## src/rtl/i2s_pkg.sv

```systemverilog
// Shared types for the I2S RX packer: pack-mode encoding and lane-count helper.
package i2s_pkg;

    localparam int I2S_WORD_W = 32;

    typedef enum logic [1:0] {
        PACK_NONE = 2'b00,
        PACK_16   = 2'b01,
        PACK_8    = 2'b10
    } pack_mode_e;

    function automatic logic [2:0] lanes_per_word(input pack_mode_e mode);
        case (mode)
            PACK_16: return 3'd2;
            PACK_8:  return 3'd4;
            default: return 3'd1;
        endcase
    endfunction

endpackage

```

## src/rtl/i2s_rx_fifo.sv

```systemverilog
// Synchronous first-word-fall-through FIFO with flush and occupancy output.
module i2s_rx_fifo #(
    parameter int WIDTH     = 32,
    parameter int DEPTH     = 4,
    localparam int LOG_DEPTH = $clog2(DEPTH)
) (
    input  logic                 clk,
    input  logic                 rst,
    input  logic                 flush_i,
    input  logic                 push_i,
    input  logic [WIDTH-1:0]     data_i,
    input  logic                 pop_i,
    output logic [WIDTH-1:0]     data_o,
    output logic                 valid_o,
    output logic                 full_o,
    output logic [LOG_DEPTH:0]   level_o
);

    logic [WIDTH-1:0]   mem_q [DEPTH];
    logic [WIDTH-1:0]   mem_d [DEPTH];
    logic [LOG_DEPTH:0] wr_ptr_q, wr_ptr_d;
    logic [LOG_DEPTH:0] rd_ptr_q, rd_ptr_d;
    logic               do_push, do_pop;

    // Extra pointer MSB separates full (MSBs differ) from empty (equal).
    assign full_o  = (wr_ptr_q ^ rd_ptr_q) == {1'b1, {LOG_DEPTH{1'b0}}};
    assign valid_o = wr_ptr_q != rd_ptr_q;
    assign level_o = wr_ptr_q - rd_ptr_q;
    assign data_o  = valid_o ? mem_q[rd_ptr_q[LOG_DEPTH-1:0]] : '0;
    assign do_push = push_i & ~full_o;
    assign do_pop  = pop_i & valid_o;

    always_comb begin
        mem_d    = mem_q;
        wr_ptr_d = wr_ptr_q;
        rd_ptr_d = rd_ptr_q;
        if (flush_i) begin
            wr_ptr_d = '0;
            rd_ptr_d = '0;
        end else begin
            if (do_push) begin
                mem_d[wr_ptr_q[LOG_DEPTH-1:0]] = data_i;
                wr_ptr_d = wr_ptr_q + 1'b1;
            end
            if (do_pop) rd_ptr_d = rd_ptr_q + 1'b1;
        end
    end

    always_ff @(posedge clk) begin
        if (rst) begin
            wr_ptr_q <= '0;
            rd_ptr_q <= '0;
        end else begin
            wr_ptr_q <= wr_ptr_d;
            rd_ptr_q <= rd_ptr_d;
        end
        mem_q <= mem_d;
    end

endmodule

```

## src/rtl/i2s_rx_packer.sv

```systemverilog
// I2S RX word packer: masks, packs 2x16/4x8 samples into 32-bit words and buffers them.
// Optional sign extension in unpacked mode is built when I2S_RX_SIGN_EXT_EN is defined.
module i2s_rx_packer
    import i2s_pkg::*;
#(
    parameter int DEPTH     = 4,
    localparam int LOG_DEPTH = $clog2(DEPTH)
) (
    input  logic                  sck_i,
    input  logic                  rst_i,
    input  logic [31:0]           in_data_i,
    input  logic                  in_valid_i,
    output logic                  in_ready_o,
    output logic [31:0]           out_data_o,
    output logic                  out_valid_o,
    input  logic                  out_ready_i,
    input  logic                  cfg_en_i,
    input  logic                  cfg_clr_i,
    input  logic [1:0]            cfg_pack_mode_i,
    input  logic [4:0]            cfg_wlen_i,
`ifdef I2S_RX_SIGN_EXT_EN
    input  logic                  cfg_sign_ext_i,
`endif
    output logic                  ovf_o,
    output logic [LOG_DEPTH:0]    level_o
);

    pack_mode_e             mode;
    logic [1:0]             lane_q, lane_d;
    logic [I2S_WORD_W-1:0]  pack_q, pack_d;
    logic                   ovf_q, ovf_d;
    logic [I2S_WORD_W-1:0]  mask, sample, placed, word;
    logic                   flush, full, accept, last, push;

    assign flush      = cfg_clr_i | ~cfg_en_i;
    assign in_ready_o = ~full;
    assign accept     = in_valid_i & ~full & ~flush;
    assign ovf_o      = ovf_q;

    always_comb begin
        mode   = (cfg_pack_mode_i == 2'b11) ? PACK_NONE : pack_mode_e'(cfg_pack_mode_i);
        mask   = 32'hFFFF_FFFF >> (5'd31 - cfg_wlen_i);
        sample = in_data_i & mask;
`ifdef I2S_RX_SIGN_EXT_EN
        if (cfg_sign_ext_i && mode == PACK_NONE && in_data_i[cfg_wlen_i])
            sample = in_data_i | ~mask;
`endif
        case (mode)
            PACK_16: placed = {16'b0, sample[15:0]} << {lane_q[0], 4'b0};
            PACK_8:  placed = {24'b0, sample[7:0]} << {lane_q, 3'b0};
            default: placed = sample;
        endcase
        word = pack_q | placed;
        last = {1'b0, lane_q} == (lanes_per_word(mode) - 3'd1);
        push = accept & last;

        lane_d = lane_q;
        pack_d = pack_q;
        ovf_d  = ovf_q;
        if (flush) begin
            lane_d = '0;
            pack_d = '0;
            ovf_d  = 1'b0;
        end else begin
            if (in_valid_i && full) ovf_d = 1'b1;
            if (accept) begin
                lane_d = last ? 2'd0 : lane_q + 2'd1;
                pack_d = last ? '0 : word;
            end
        end
    end

    always_ff @(posedge sck_i) begin
        if (rst_i) begin
            lane_q <= '0;
            pack_q <= '0;
            ovf_q  <= 1'b0;
        end else begin
            lane_q <= lane_d;
            pack_q <= pack_d;
            ovf_q  <= ovf_d;
        end
    end

    i2s_rx_fifo #(
        .WIDTH (I2S_WORD_W),
        .DEPTH (DEPTH)
    ) u_fifo (
        .clk     (sck_i),
        .rst     (rst_i),
        .flush_i (flush),
        .push_i  (push),
        .data_i  (word),
        .pop_i   (out_ready_i),
        .data_o  (out_data_o),
        .valid_o (out_valid_o),
        .full_o  (full),
        .level_o (level_o)
    );

endmodule

```

## config.mk

```make
export PLATFORM = ihp-sg13g2
export DESIGN_NAME = i2s_rx_packer
export DESIGN_NICKNAME = d
export VERILOG_FILES = /design/src/rtl/i2s_pkg.sv /design/src/rtl/i2s_rx_fifo.sv /design/src/rtl/i2s_rx_packer.sv
export SDC_FILE = /design/constraint.sdc
export NUM_CORES = 1
export LEC_CHECK = 0
export ABC_AREA = 1
export BUFFER_PORTS_ARGS = -buffer_cell sg13g2_buf_2
export CAP_MARGIN = 20
export CORE_MARGIN = 20
export CORE_UTILIZATION = 45
export CTS_CLUSTER_SIZE = 4
export DETAILED_ROUTE_END_ITERATION = 10
export PLACE_DENSITY = 0.74
export SLEW_MARGIN = 20
export SYNTH_ARGS = -nofsm -noshare
export SYNTH_HDL_FRONTEND = slang
export SYNTH_SLANG_ARGS = --single-unit
```

## constraint.sdc

```tcl
create_clock -name sck_i -period 1.1 [get_ports sck_i]
set_input_delay 0.055 -clock sck_i [delete_from_list [all_inputs] [get_ports sck_i]]
set_output_delay 0.055 -clock sck_i [all_outputs]
set_load 0.005 [all_outputs]
```

==> flow_summary.toml, run 1 <==
[drt]
drt.antenna.violating_nets = 0
vias = 9802
first_iter_violations = 875
wl_per_cell_um = 28.4
routed_wl_mm = 47.0
dr.pass1.iters = 5
viasPerCell = 5.93
remaining_drc_errors = 0

[setup_path]
end_kind = "flip-flop"
worstPathArrival_ns = 1.80
required_ns = 1.33
cp_slowest_cell = "dfrbpq_2"
crit_path_max_incr_delay_ns = 0.19
path_cells = "xnor2_1 > nand3_1 > buf_1 > buf_2 > nor2b_2 > nor2b_2 > nand2_2 > nor2b_2 > buf_8 > buf_2 > buf_8 > buf_16 > nand2_1 > o21ai_1"
r2r_cells = 14
cp-start-kind = "flip-flop"
cp_max_fo = 8
cpMostUsedCell = "nor2b_2"
worstSetupPathType = "reg2reg"

[floorplanning]
row_count = 49
die_h_um = 230
die_area_sq_mm = 0.0531
core_sq_mm = 0.0352
taps = 0
ios = 83
initial_utilization_pct = 46.4
die_w_um = 230

[clock_tree]
cts_buffers = 49
clockBufferDepth = 3
cts_root_buf = "buf_8"
cts_tree = "done"
clk_latency_ns = 0.38
htreeDepth = 5
cts_sinks = 169
path_clk_slew_ns = 0.03

[timing]
rsz0062_at_grt = "yes"
slew-limit-headroom_pct = 82.1
finalCritPeriodShare_pct = 142
drv_fanout = 1
worst_clock_skew_ns = 0.0101
setup_viol = 204
finalHoldViolations = 0
fmaxAchievable_mhz = 638
slew_violations = 0
min_period_ns = 1.57
timing.hold.ws_ns = 0.0631
fin_ws_ns = -0.467
tns_ns = -67.37
worst_slew_pin_slew_ns = 0.450

[pwr]
p_leak_uw = 0.920
ir_worst_vdd_mv = 17.0
power_uw = 16400
powerDensity_mw_per_mm2 = 659

[place]
placedCellCount = 1546
routabilityCongestion = 0.570
dp_hpwl_mm = 28.8
portBuffers = 82
place_ws_ns = -0.252

[synthesis]
ys_seq_area_share_pct = 50.7
yosys.cell_types.count = 29
yosysTopAreaCell = "dfrbpq_1"
avgSynthCellArea_sq_um = 14.2
synth_top_cell_area_share_pct = 50.7
synthesis.area_sq_mm = 0.0163
yosysWarnings = 1
syn_inst = 1152
ys_ff_latch = 169
synth_area_leaders = "dfrbpq_1 51%, nand2_1 13%, o21ai_1 8.2%"

[hold_path]
whs_path_depth = 4
hold_class = "in2reg"

[finish]
num_antenna_cells = 0
drive_gt1_share_pct = 31.8
syn2layout_area_growth_pct = 52.1
layout.nets = 1690
instances_no_fill = 1652

[grt]
grt_usage_pct = 9.52
grt_pass1_wl_mm = 59.5
grt_max_degree = 17
grt_pass1_vias = 9001
overflow = 0
antenna_found_initial = 0

[flow_run]
cap_violations = 0

[status]
violations = "max-fanout violations, negative setup slack"
status = "complete, but fails checks"
## stage by stage
| step | instance area (sq um) | util (%) |
|---|---|---|
| 2_1_floorplan | 17700 | - |
| 3_3_place_gp | 20200 | 57.4 |
| 3_5_place_dp | 20200 | 57.4 |
| 4_1_cts | 22900 | 65.0 |
| 5_1_grt | 24800 | 70.5 |
| 6_report | 24800 | 70.5 |
## routing by layer
layer   vias up  track usage, %  wire [um]
Metal1     4636               -          -
Metal2     4578            23.1      23700
Metal3      577            15.5      19400
Metal4       11           0.416       3720
Metal5        -               0         85
## Yosys cell counts (all sizes together)
cell / n
xnor2: 5
nor3: 14
nor2b: 12
buf: 81
a21oi: 84
nand3b: 4
nand3: 31
dfrbpq: 169
a221oi: 32
nor2: 95
and3: 2
and2: 2
tiehi: 1
a22oi: 1
o21ai: 148
xor2: 3
or2: 1
nand2: 287
nand4: 4
nand2b: 9
inv: 167
## critical path: cells and delay by family, from the launching register on
family,cells,cell delay (ns)
xor gates and xnor gates,1,0.13
DFF,1,0.19
and+or+nand+nor,6,0.51
AOI/OAI and AO/OA,1,0.07
buffers and inverters,6,0.51
## worst paths after layout
check | from | endpoint | slack (ns)
worst max-delay path | u_fifo.rd_ptr_q[1]$_SDFFE_PP0P_ | u_fifo.mem_q[84]$_DFFE_PP_ | -0.47
worst max register to register | u_fifo.rd_ptr_q[1]$_SDFFE_PP0P_ | u_fifo.mem_q[84]$_DFFE_PP_ | -0.47
worst min register to register | u_fifo.mem_q[4]$_DFFE_PP_ | u_fifo.mem_q[4]$_DFFE_PP_ | 0.29
worst min-delay path | rst_i | u_fifo.wr_ptr_q[2]$_SDFFE_PP0P_ | 0.06
## final cells by class
cell class / instances / area [sq um]
fill: 1432 / 10400
sequential: 169 / 8280
multi-input combinational: 734 / 7040
timing repair buffer: 355 / 5730
clock buffer: 49 / 1500
tie: 169 / 1230
inverter: 167 / 994
clock inverter: 9 / 49.0
## report_power, final
group          internal, uW  switching [uW]
Combinational           542             811
Clock                  4340            2210
Sequential             8330             129
## registers in the layout, summed over array words and instances, names as in the netlist
signal,count
lane_q,2
ovf_o,1
pack_q,32
u_fifo.mem_q,128
u_fifo.rd_ptr_q,3
u_fifo.wr_ptr_q,3
## cell families after synthesis
group                  Yosys count  share of synthesized area (%)
AND/OR/NAND/NOR                461                           21.8
AO/OA/AOI/OAI                  265                           15.8
buffers and inverters          248                           11.0
flip-flops                     169                           50.7
XOR/XNOR                         8                          0.711
other                            1                         0.0445
## cell usage in the layout (no fill, tap or decap), types with 2 or more instances in the layout
cell type / netlist / final
nor2_1: 91 / 73
nor2_2: 4 / 22
dlygate4sd3_1: 0 / 4
nand2b_1: 9 / 9
dfrbpq_1: 169 / 166
nor2b_2: 2 / 6
o21ai_1: 148 / 148
and3_1: 2 / 2
inv_8: 0 / 2
nor2b_1: 10 / 6
inv_1: 160 / 164
a221oi_1: 32 / 32
xnor2_1: 5 / 5
buf_16: 0 / 58
inv_2: 5 / 5
nor3_2: 0 / 7
nand2_1: 284 / 147
buf_8: 13 / 105
nand3_1: 31 / 31
tiehi: 1 / 169
buf_4: 2 / 16
buf_2: 26 / 125
xor2_1: 3 / 3
nand4_1: 4 / 4
a21oi_2: 0 / 30
inv_4: 2 / 4
a21oi_1: 84 / 54
nand3b_1: 4 / 4
nand2_2: 3 / 140
nor3_1: 14 / 7
buf_1: 40 / 96
dfrbpq_2: 0 / 3
## what timing repair did
item,CTS,global route
endpoints found under the setup margin,203,205
gates cloned,0,0
setup buffers,25,40
pin swaps,17,34
hold endpoints to repair,3,1
hold buffers,3,1
resized for setup,158,245
Note: power is estimated with default switching activity, not from simulation.
==> run 2: changes to the inputs <==
clock period = 1.35 ns   (was 1.1 ns; I/O delays follow)
==> run 2 against run 1 <==
The run still ends with max-fanout violations, negative setup slack unresolved; die area did not move; non-clock buffer count fell by 70; combinational power fell by 25%; critical path type is now reg2out.
==> flow_summary.toml, run 2 (same netlist as run 1, synthesis figures left out) <==
[drt]
vias = 9241
routed_wl_mm = 43.6
dr.pass1.iters = 5
first_iter_violations = 741
drt.antenna.violating_nets = 0
wl_per_cell_um = 27.5
viasPerCell = 5.84
remaining_drc_errors = 0

[setup_path]
critPathTopFamily = "compound AO/OA/AOI/OAI gates"
required_ns = 1.28
worstPathArrival_ns = 1.40
cp-start-kind = "flip-flop"
cp_max_fo = 8
path_cells = "buf_8 > buf_1 > o21ai_1 > a21oi_1 > a221oi_1 > nor2_1 > buf_2"
cp_slowest_cell = "dfrbpq_2"
end_kind = "primary output"
cp_num_buf_inv = 3
crit_path_max_incr_delay_ns = 0.20
worstSetupPathType = "reg2out"

[place]
placedCellCount = 1453
place_ws_ns = -0.0285
portBuffers = 82
placed_area_sq_mm = 0.0187
dp_hpwl_mm = 26.5
routabilityCongestion = 0.559

[clock_tree]
clk_latency_ns = 0.38
path_clk_slew_ns = 0.03
cts_buffers = 49
clockBufferDepth = 3
htreeDepth = 5
cts_root_buf = "buf_8"
cts_tree = "done"
cts_sinks = 169

[finish]
reg_top3 = "u_fifo.mem_q (128), pack_q (32)"
fillers = 1490
drive_gt1_share_pct = 29.3
utilization_pct = 68.1
num_antenna_cells = 0
largest_reg_flops = 128
top_register = "u_fifo.mem_q"
syn2layout_area_growth_pct = 47.0
layout.nets = 1620
seq_area_sq_mm = 0.00829
final_common_cell = "tiehi"
fin_area_sq_mm = 0.0240
instances_no_fill = 1582
mostFrequentLayoutCells = "169 x tiehi, 166 x inv_1, 164 x dfrbpq_1, 148 x o21ai_1, 144 x nand2_1"
multi_input_area_sq_mm = 0.00693

[pwr]
powerDensity_mw_per_mm2 = 549
p_leak_uw = 0.957
power_uw = 13200
ir_worst_vdd_mv = 9.80

[timing]
rsz0062_at_grt = "yes"
slew-limit-headroom_pct = 83.3
setup_viol = 98
finalCritPeriodShare_pct = 108
min_period_ns = 1.46
worst_clock_skew_ns = 0.0281
fin_ws_ns = -0.113
finalHoldViolations = 0
slew_violations = 0
worst_slew_pin_slew_ns = 0.419
drv_fanout = 1
fmaxAchievable_mhz = 684

[floorplanning]
die_w_um = 230
die_h_um = 230
taps = 0
row_count = 49
ios = 83
die_area_sq_mm = 0.0531
core_sq_mm = 0.0352
initial_utilization_pct = 46.4

[grt]
grt_usage_pct = 8.78
antenna_found_initial = 0
grt_pass1_vias = 8442
grt_max_degree = 17
overflow = 0
grt_pass1_wl_mm = 54.7

[status]
status = "complete, but fails checks"
violations = "max-fanout violations, negative setup slack"

[hold_path]
hold_class = "in2reg"

[flow_run]
cap_violations = 0
run 2: worst reg2reg max path, delay by kind of cell, from the launching register on:
| kind | cells | stage delay [ns] |
|---|---|---|
| flops | 1 | 0.20 |
| simple gates | 7 | 0.47 |
| compound gates | 1 | 0.05 |
| buf+inv | 7 | 0.57 |
run 2: where the power goes:
| part | switching [uW] | internal (uW) | total (uW) |
|---|---|---|---|
| registers | 102 | 6790 | 6890 |
| clock network | 1740 | 3540 | 5280 |
| logic | 627 | 380 | 1010 |
run 2: layout make-up:
class                   count  area share, %
flip-flops and latches    169           34.5
clock inverters             9          0.204
inverters                 167           4.24
clock buffers              49           6.27
multi-input cells         734           28.9
tie cells                 169           5.11
repair buffers            285           20.7
run 2: layer usage:
layer | share of wire, % | global-route usage, % | up-vias | wire length (um)
Metal5 | 0.26 | 0 | - | 115
Metal4 | 7.2 | 0.0245 | 10 | 3140
Metal3 | 42 | 15.0 | 455 | 18300
Metal2 | 51 | 20.7 | 4275 | 22000
Metal1 | - | - | 4501 | -
run 2: final timing paths:
| kind | startpoint | to | slack [ns] | depth (start not counted) |
|---|---|---|---|---|
| worst max-delay path | u_fifo.rd_ptr_q[0]$_SDFFE_PP0P_ | out_data_o[30] | -0.11 | 7 |
| worst min-delay path | rst_i | u_fifo.wr_ptr_q[0]$_SDFFE_PP0P_ | 0.05 | 4 |
| worst max register to register | u_fifo.wr_ptr_q[0]$_SDFFE_PP0P_ | u_fifo.mem_q[2]$_DFFE_PP_ | -0.08 | 15 |
| worst min register to register | u_fifo.mem_q[38]$_DFFE_PP_ | u_fifo.mem_q[38]$_DFFE_PP_ | 0.29 | 2 |
run 2: per-stage QoR:
step / hold WS, ns / setup TNS, ns
5_1_grt: 0.00987 / -21.02
4_1_cts: 0.000386 / -2.63
3_3_place_gp: 0.270 / 0
6_report: 0.0467 / -3.65
3_5_place_dp: 0.280 / -0.319
2_1_floorplan: 0.192 / 0
run 2: timing repair:
action | CTS | global route
gates cloned | 0 | 0
hold endpoints to repair | 1 | 5
setup buffers | 14 | 55
resized for setup | 86 | 331
pin swaps | 26 | 50
endpoints found under the setup margin | 57 | 194
hold buffers | 1 | 3
==> run 3: changes to the inputs <==
CTS_BUF_LIST = sg13g2_buf_4   (was not set)
==> run 3 against run 2 <==
The run still ends with max-fanout violations, negative setup slack unresolved; clock skew decreased by 0.016 ns; clock power decreased by 50%; worst hold slack improved by 0.0044 ns; cell count decreased by 0.88%; critical path type unchanged; largest cell class unchanged; largest power group unchanged.
==> flow_summary.toml, run 3 (same netlist as run 1, synthesis figures left out) <==
[status]
status = "complete, but fails checks"
violations = "max-fanout violations, negative setup slack"

[pwr]
clkPwrFrac_pct = 25.3
powerDensity_mw_per_mm2 = 461
comb_power_share_pct = 9.0
seqPwrFrac_pct = 65.7
ir_worst_vdd_mv = 8.18
switching_share_pct = 18.8
p_leak_uw = 0.986
p_sw_uw = 1960
p_int_uw = 8470

[drt]
dr.pass1.iters = 4
drt.antenna.violating_nets = 0
remaining_drc_errors = 0
wl_per_cell_um = 24.9
wl_metal2_mm = 19.8
first_iter_violations = 513
viasPerCell = 5.62
routed_wl_mm = 39.0
wl_metal4_mm = 1.82
vias = 8816
routed-wl-metal3_mm = 17.3

[finish]
num_antenna_cells = 0
fillers = 1669
final_common_cell = "nand2_1"
reg_top3 = "u_fifo.mem_q (128), pack_q (32)"
largest_reg_flops = 128
layout.nets = 1606
syn2layout_area_growth_pct = 38.7
mostFrequentLayoutCells = "188 x nand2_1, 169 x tiehi, 165 x inv_1, 162 x dfrbpq_1, 148 x o21ai_1"
instances_no_fill = 1568
multi_input_area_sq_mm = 0.00676
drive_gt1_share_pct = 25.8
seq_area_sq_mm = 0.00829
top_register = "u_fifo.mem_q"

[setup_path]
cp_num_buf_inv = 5
critPathTopFamily = "buffers and inverters"
path_cells = "buf_8 > buf_16 > nor2_2 > buf_8 > buf_1 > a221oi_1 > nor2_1 > buf_2"
cp_slowest_cell = "dfrbpq_2"
cp-start-kind = "flip-flop"
worstPathArrival_ns = 1.40
cp_max_fo = 7
cpMostUsedCell = "buf_8"
worstSetupPathType = "reg2out"
crit_path_max_incr_delay_ns = 0.21
required_ns = 1.28
end_kind = "primary output"

[timing]
fmaxAchievable_mhz = 684
slew_violations = 0
worst_slew_pin_slew_ns = 0.564
finalHoldViolations = 0
rsz0062_at_grt = "yes"
setup_viol = 96
min_period_ns = 1.46
slew-limit-headroom_pct = 77.5
fin_ws_ns = -0.113
drv_fanout = 1
worst_clock_skew_ns = 0.0116
finalCritPeriodShare_pct = 108

[grt]
grt_pass1_wl_mm = 54.2
grtUsagemetal3_pct = 14.9
metal4_usage_pct = 0.0245
grt.metal2_usage_pct = 20.2
grt_max_degree = 17
busiest_layer = "Metal2"
antenna_found_initial = 0
overflow = 0
grt_usage_pct = 8.65
grt_pass1_vias = 8433

[floorplanning]
row_count = 49
ios = 83
die_w_um = 230
die_area_sq_mm = 0.0531
initial_utilization_pct = 46.4
die_h_um = 230
taps = 0
core_sq_mm = 0.0352

[flow_run]
cap_violations = 0

[clock_tree]
clockBufferDepth = 3
cts_sinks = 169
cts_tree = "done"
clk_latency_ns = 0.40
cts_buffers = 49
htreeDepth = 5
path_clk_slew_ns = 0.05
cts_root_buf = "buf_4"

[place]
portBuffers = 82
placedCellCount = 1453
place_ws_ns = -0.0285
routabilityCongestion = 0.559
dp_hpwl_mm = 26.5

[hold_path]
hold_class = "in2reg"
-- run 3: cell count changes in the layout (fill, tap and decap cells not counted), sizes merged --
cell,change
dlygate4sd3,+3
buf,-17
-- run 3: final timing paths --
path                                   startpoint                    endpoint  slack, ns  cells after the start
hold / removal                      in_data_i[29]     pack_q[29]$_SDFFE_PP0P_       0.05                      5
setup reg to reg  u_fifo.rd_ptr_q[0]$_SDFFE_PP0P_   u_fifo.mem_q[7]$_DFFE_PP_      -0.07                     15
hold reg to reg        u_fifo.mem_q[71]$_DFFE_PP_  u_fifo.mem_q[71]$_DFFE_PP_       0.29                      2
setup / recovery  u_fifo.rd_ptr_q[0]$_SDFFE_PP0P_              out_data_o[28]      -0.11                      8
-- run 3: layer usage --
layer / vias up / share of wire, %
Metal3: 328 / 44
Metal5: - / 0.15
Metal4: 6 / 4.7
Metal1: 4460 / -
Metal2: 4022 / 51
-- run 3: cell type report --
type | count | area share (%)
inverters | 167 | 4.37
repair buffers | 271 | 20.4
flip-flops and latches | 169 | 36.6
clock buffers | 49 | 3.14
multi-input cells | 734 | 29.9
clock inverters | 9 | 0.216
tie cells | 169 | 5.42
-- run 3: worst register-to-register path: cells and delay by family, from the launching register on --
family                 cells  stage delay (ns)
flip-flops                 1             0.21
AND/OR/NAND/NOR            8             0.51
buffers and inverters      7             0.58
-- run 3: repair_timing --
action                                  in CTS  in global routing
endpoints found under the setup margin      68                198
gates resized for setup                     87                265
setup buffers                               16                 38
hold endpoints to repair                     5                  4
pin swaps                                   24                 50
hold buffers                                 5                  4
-- run 3: power groups by stage --
stage | registers, uW | logic (uW) | clock network (uW)
floorplan | 6890 | 517 | 0
global placement | 6920 | 752 | 0
detailed placement | 6920 | 769 | 0
CTS | 6840 | 796 | 2640
global route | 6860 | 1040 | 2870
finish | 6860 | 940 | 2640
-- run 3: stage by stage --
| stage | instance area (sq um) | total power, uW | TNS (ns) | hold WS (ns) | utilization, % |
|---|---|---|---|---|---|
| global placement | 18700 | 7670 | 0 | 0.270 | 53.3 |
| finish | 22600 | 10400 | -3.79 | 0.0511 | 64.3 |
| CTS | 20300 | 10300 | -3.69 | 0.00222 | 57.5 |
| detailed placement | 18700 | 7690 | -0.319 | 0.280 | 53.3 |
| floorplan | 17500 | 7410 | 0 | 0.192 | - |
| global route | 22600 | 10800 | -18.15 | 0.0288 | 64.3 |
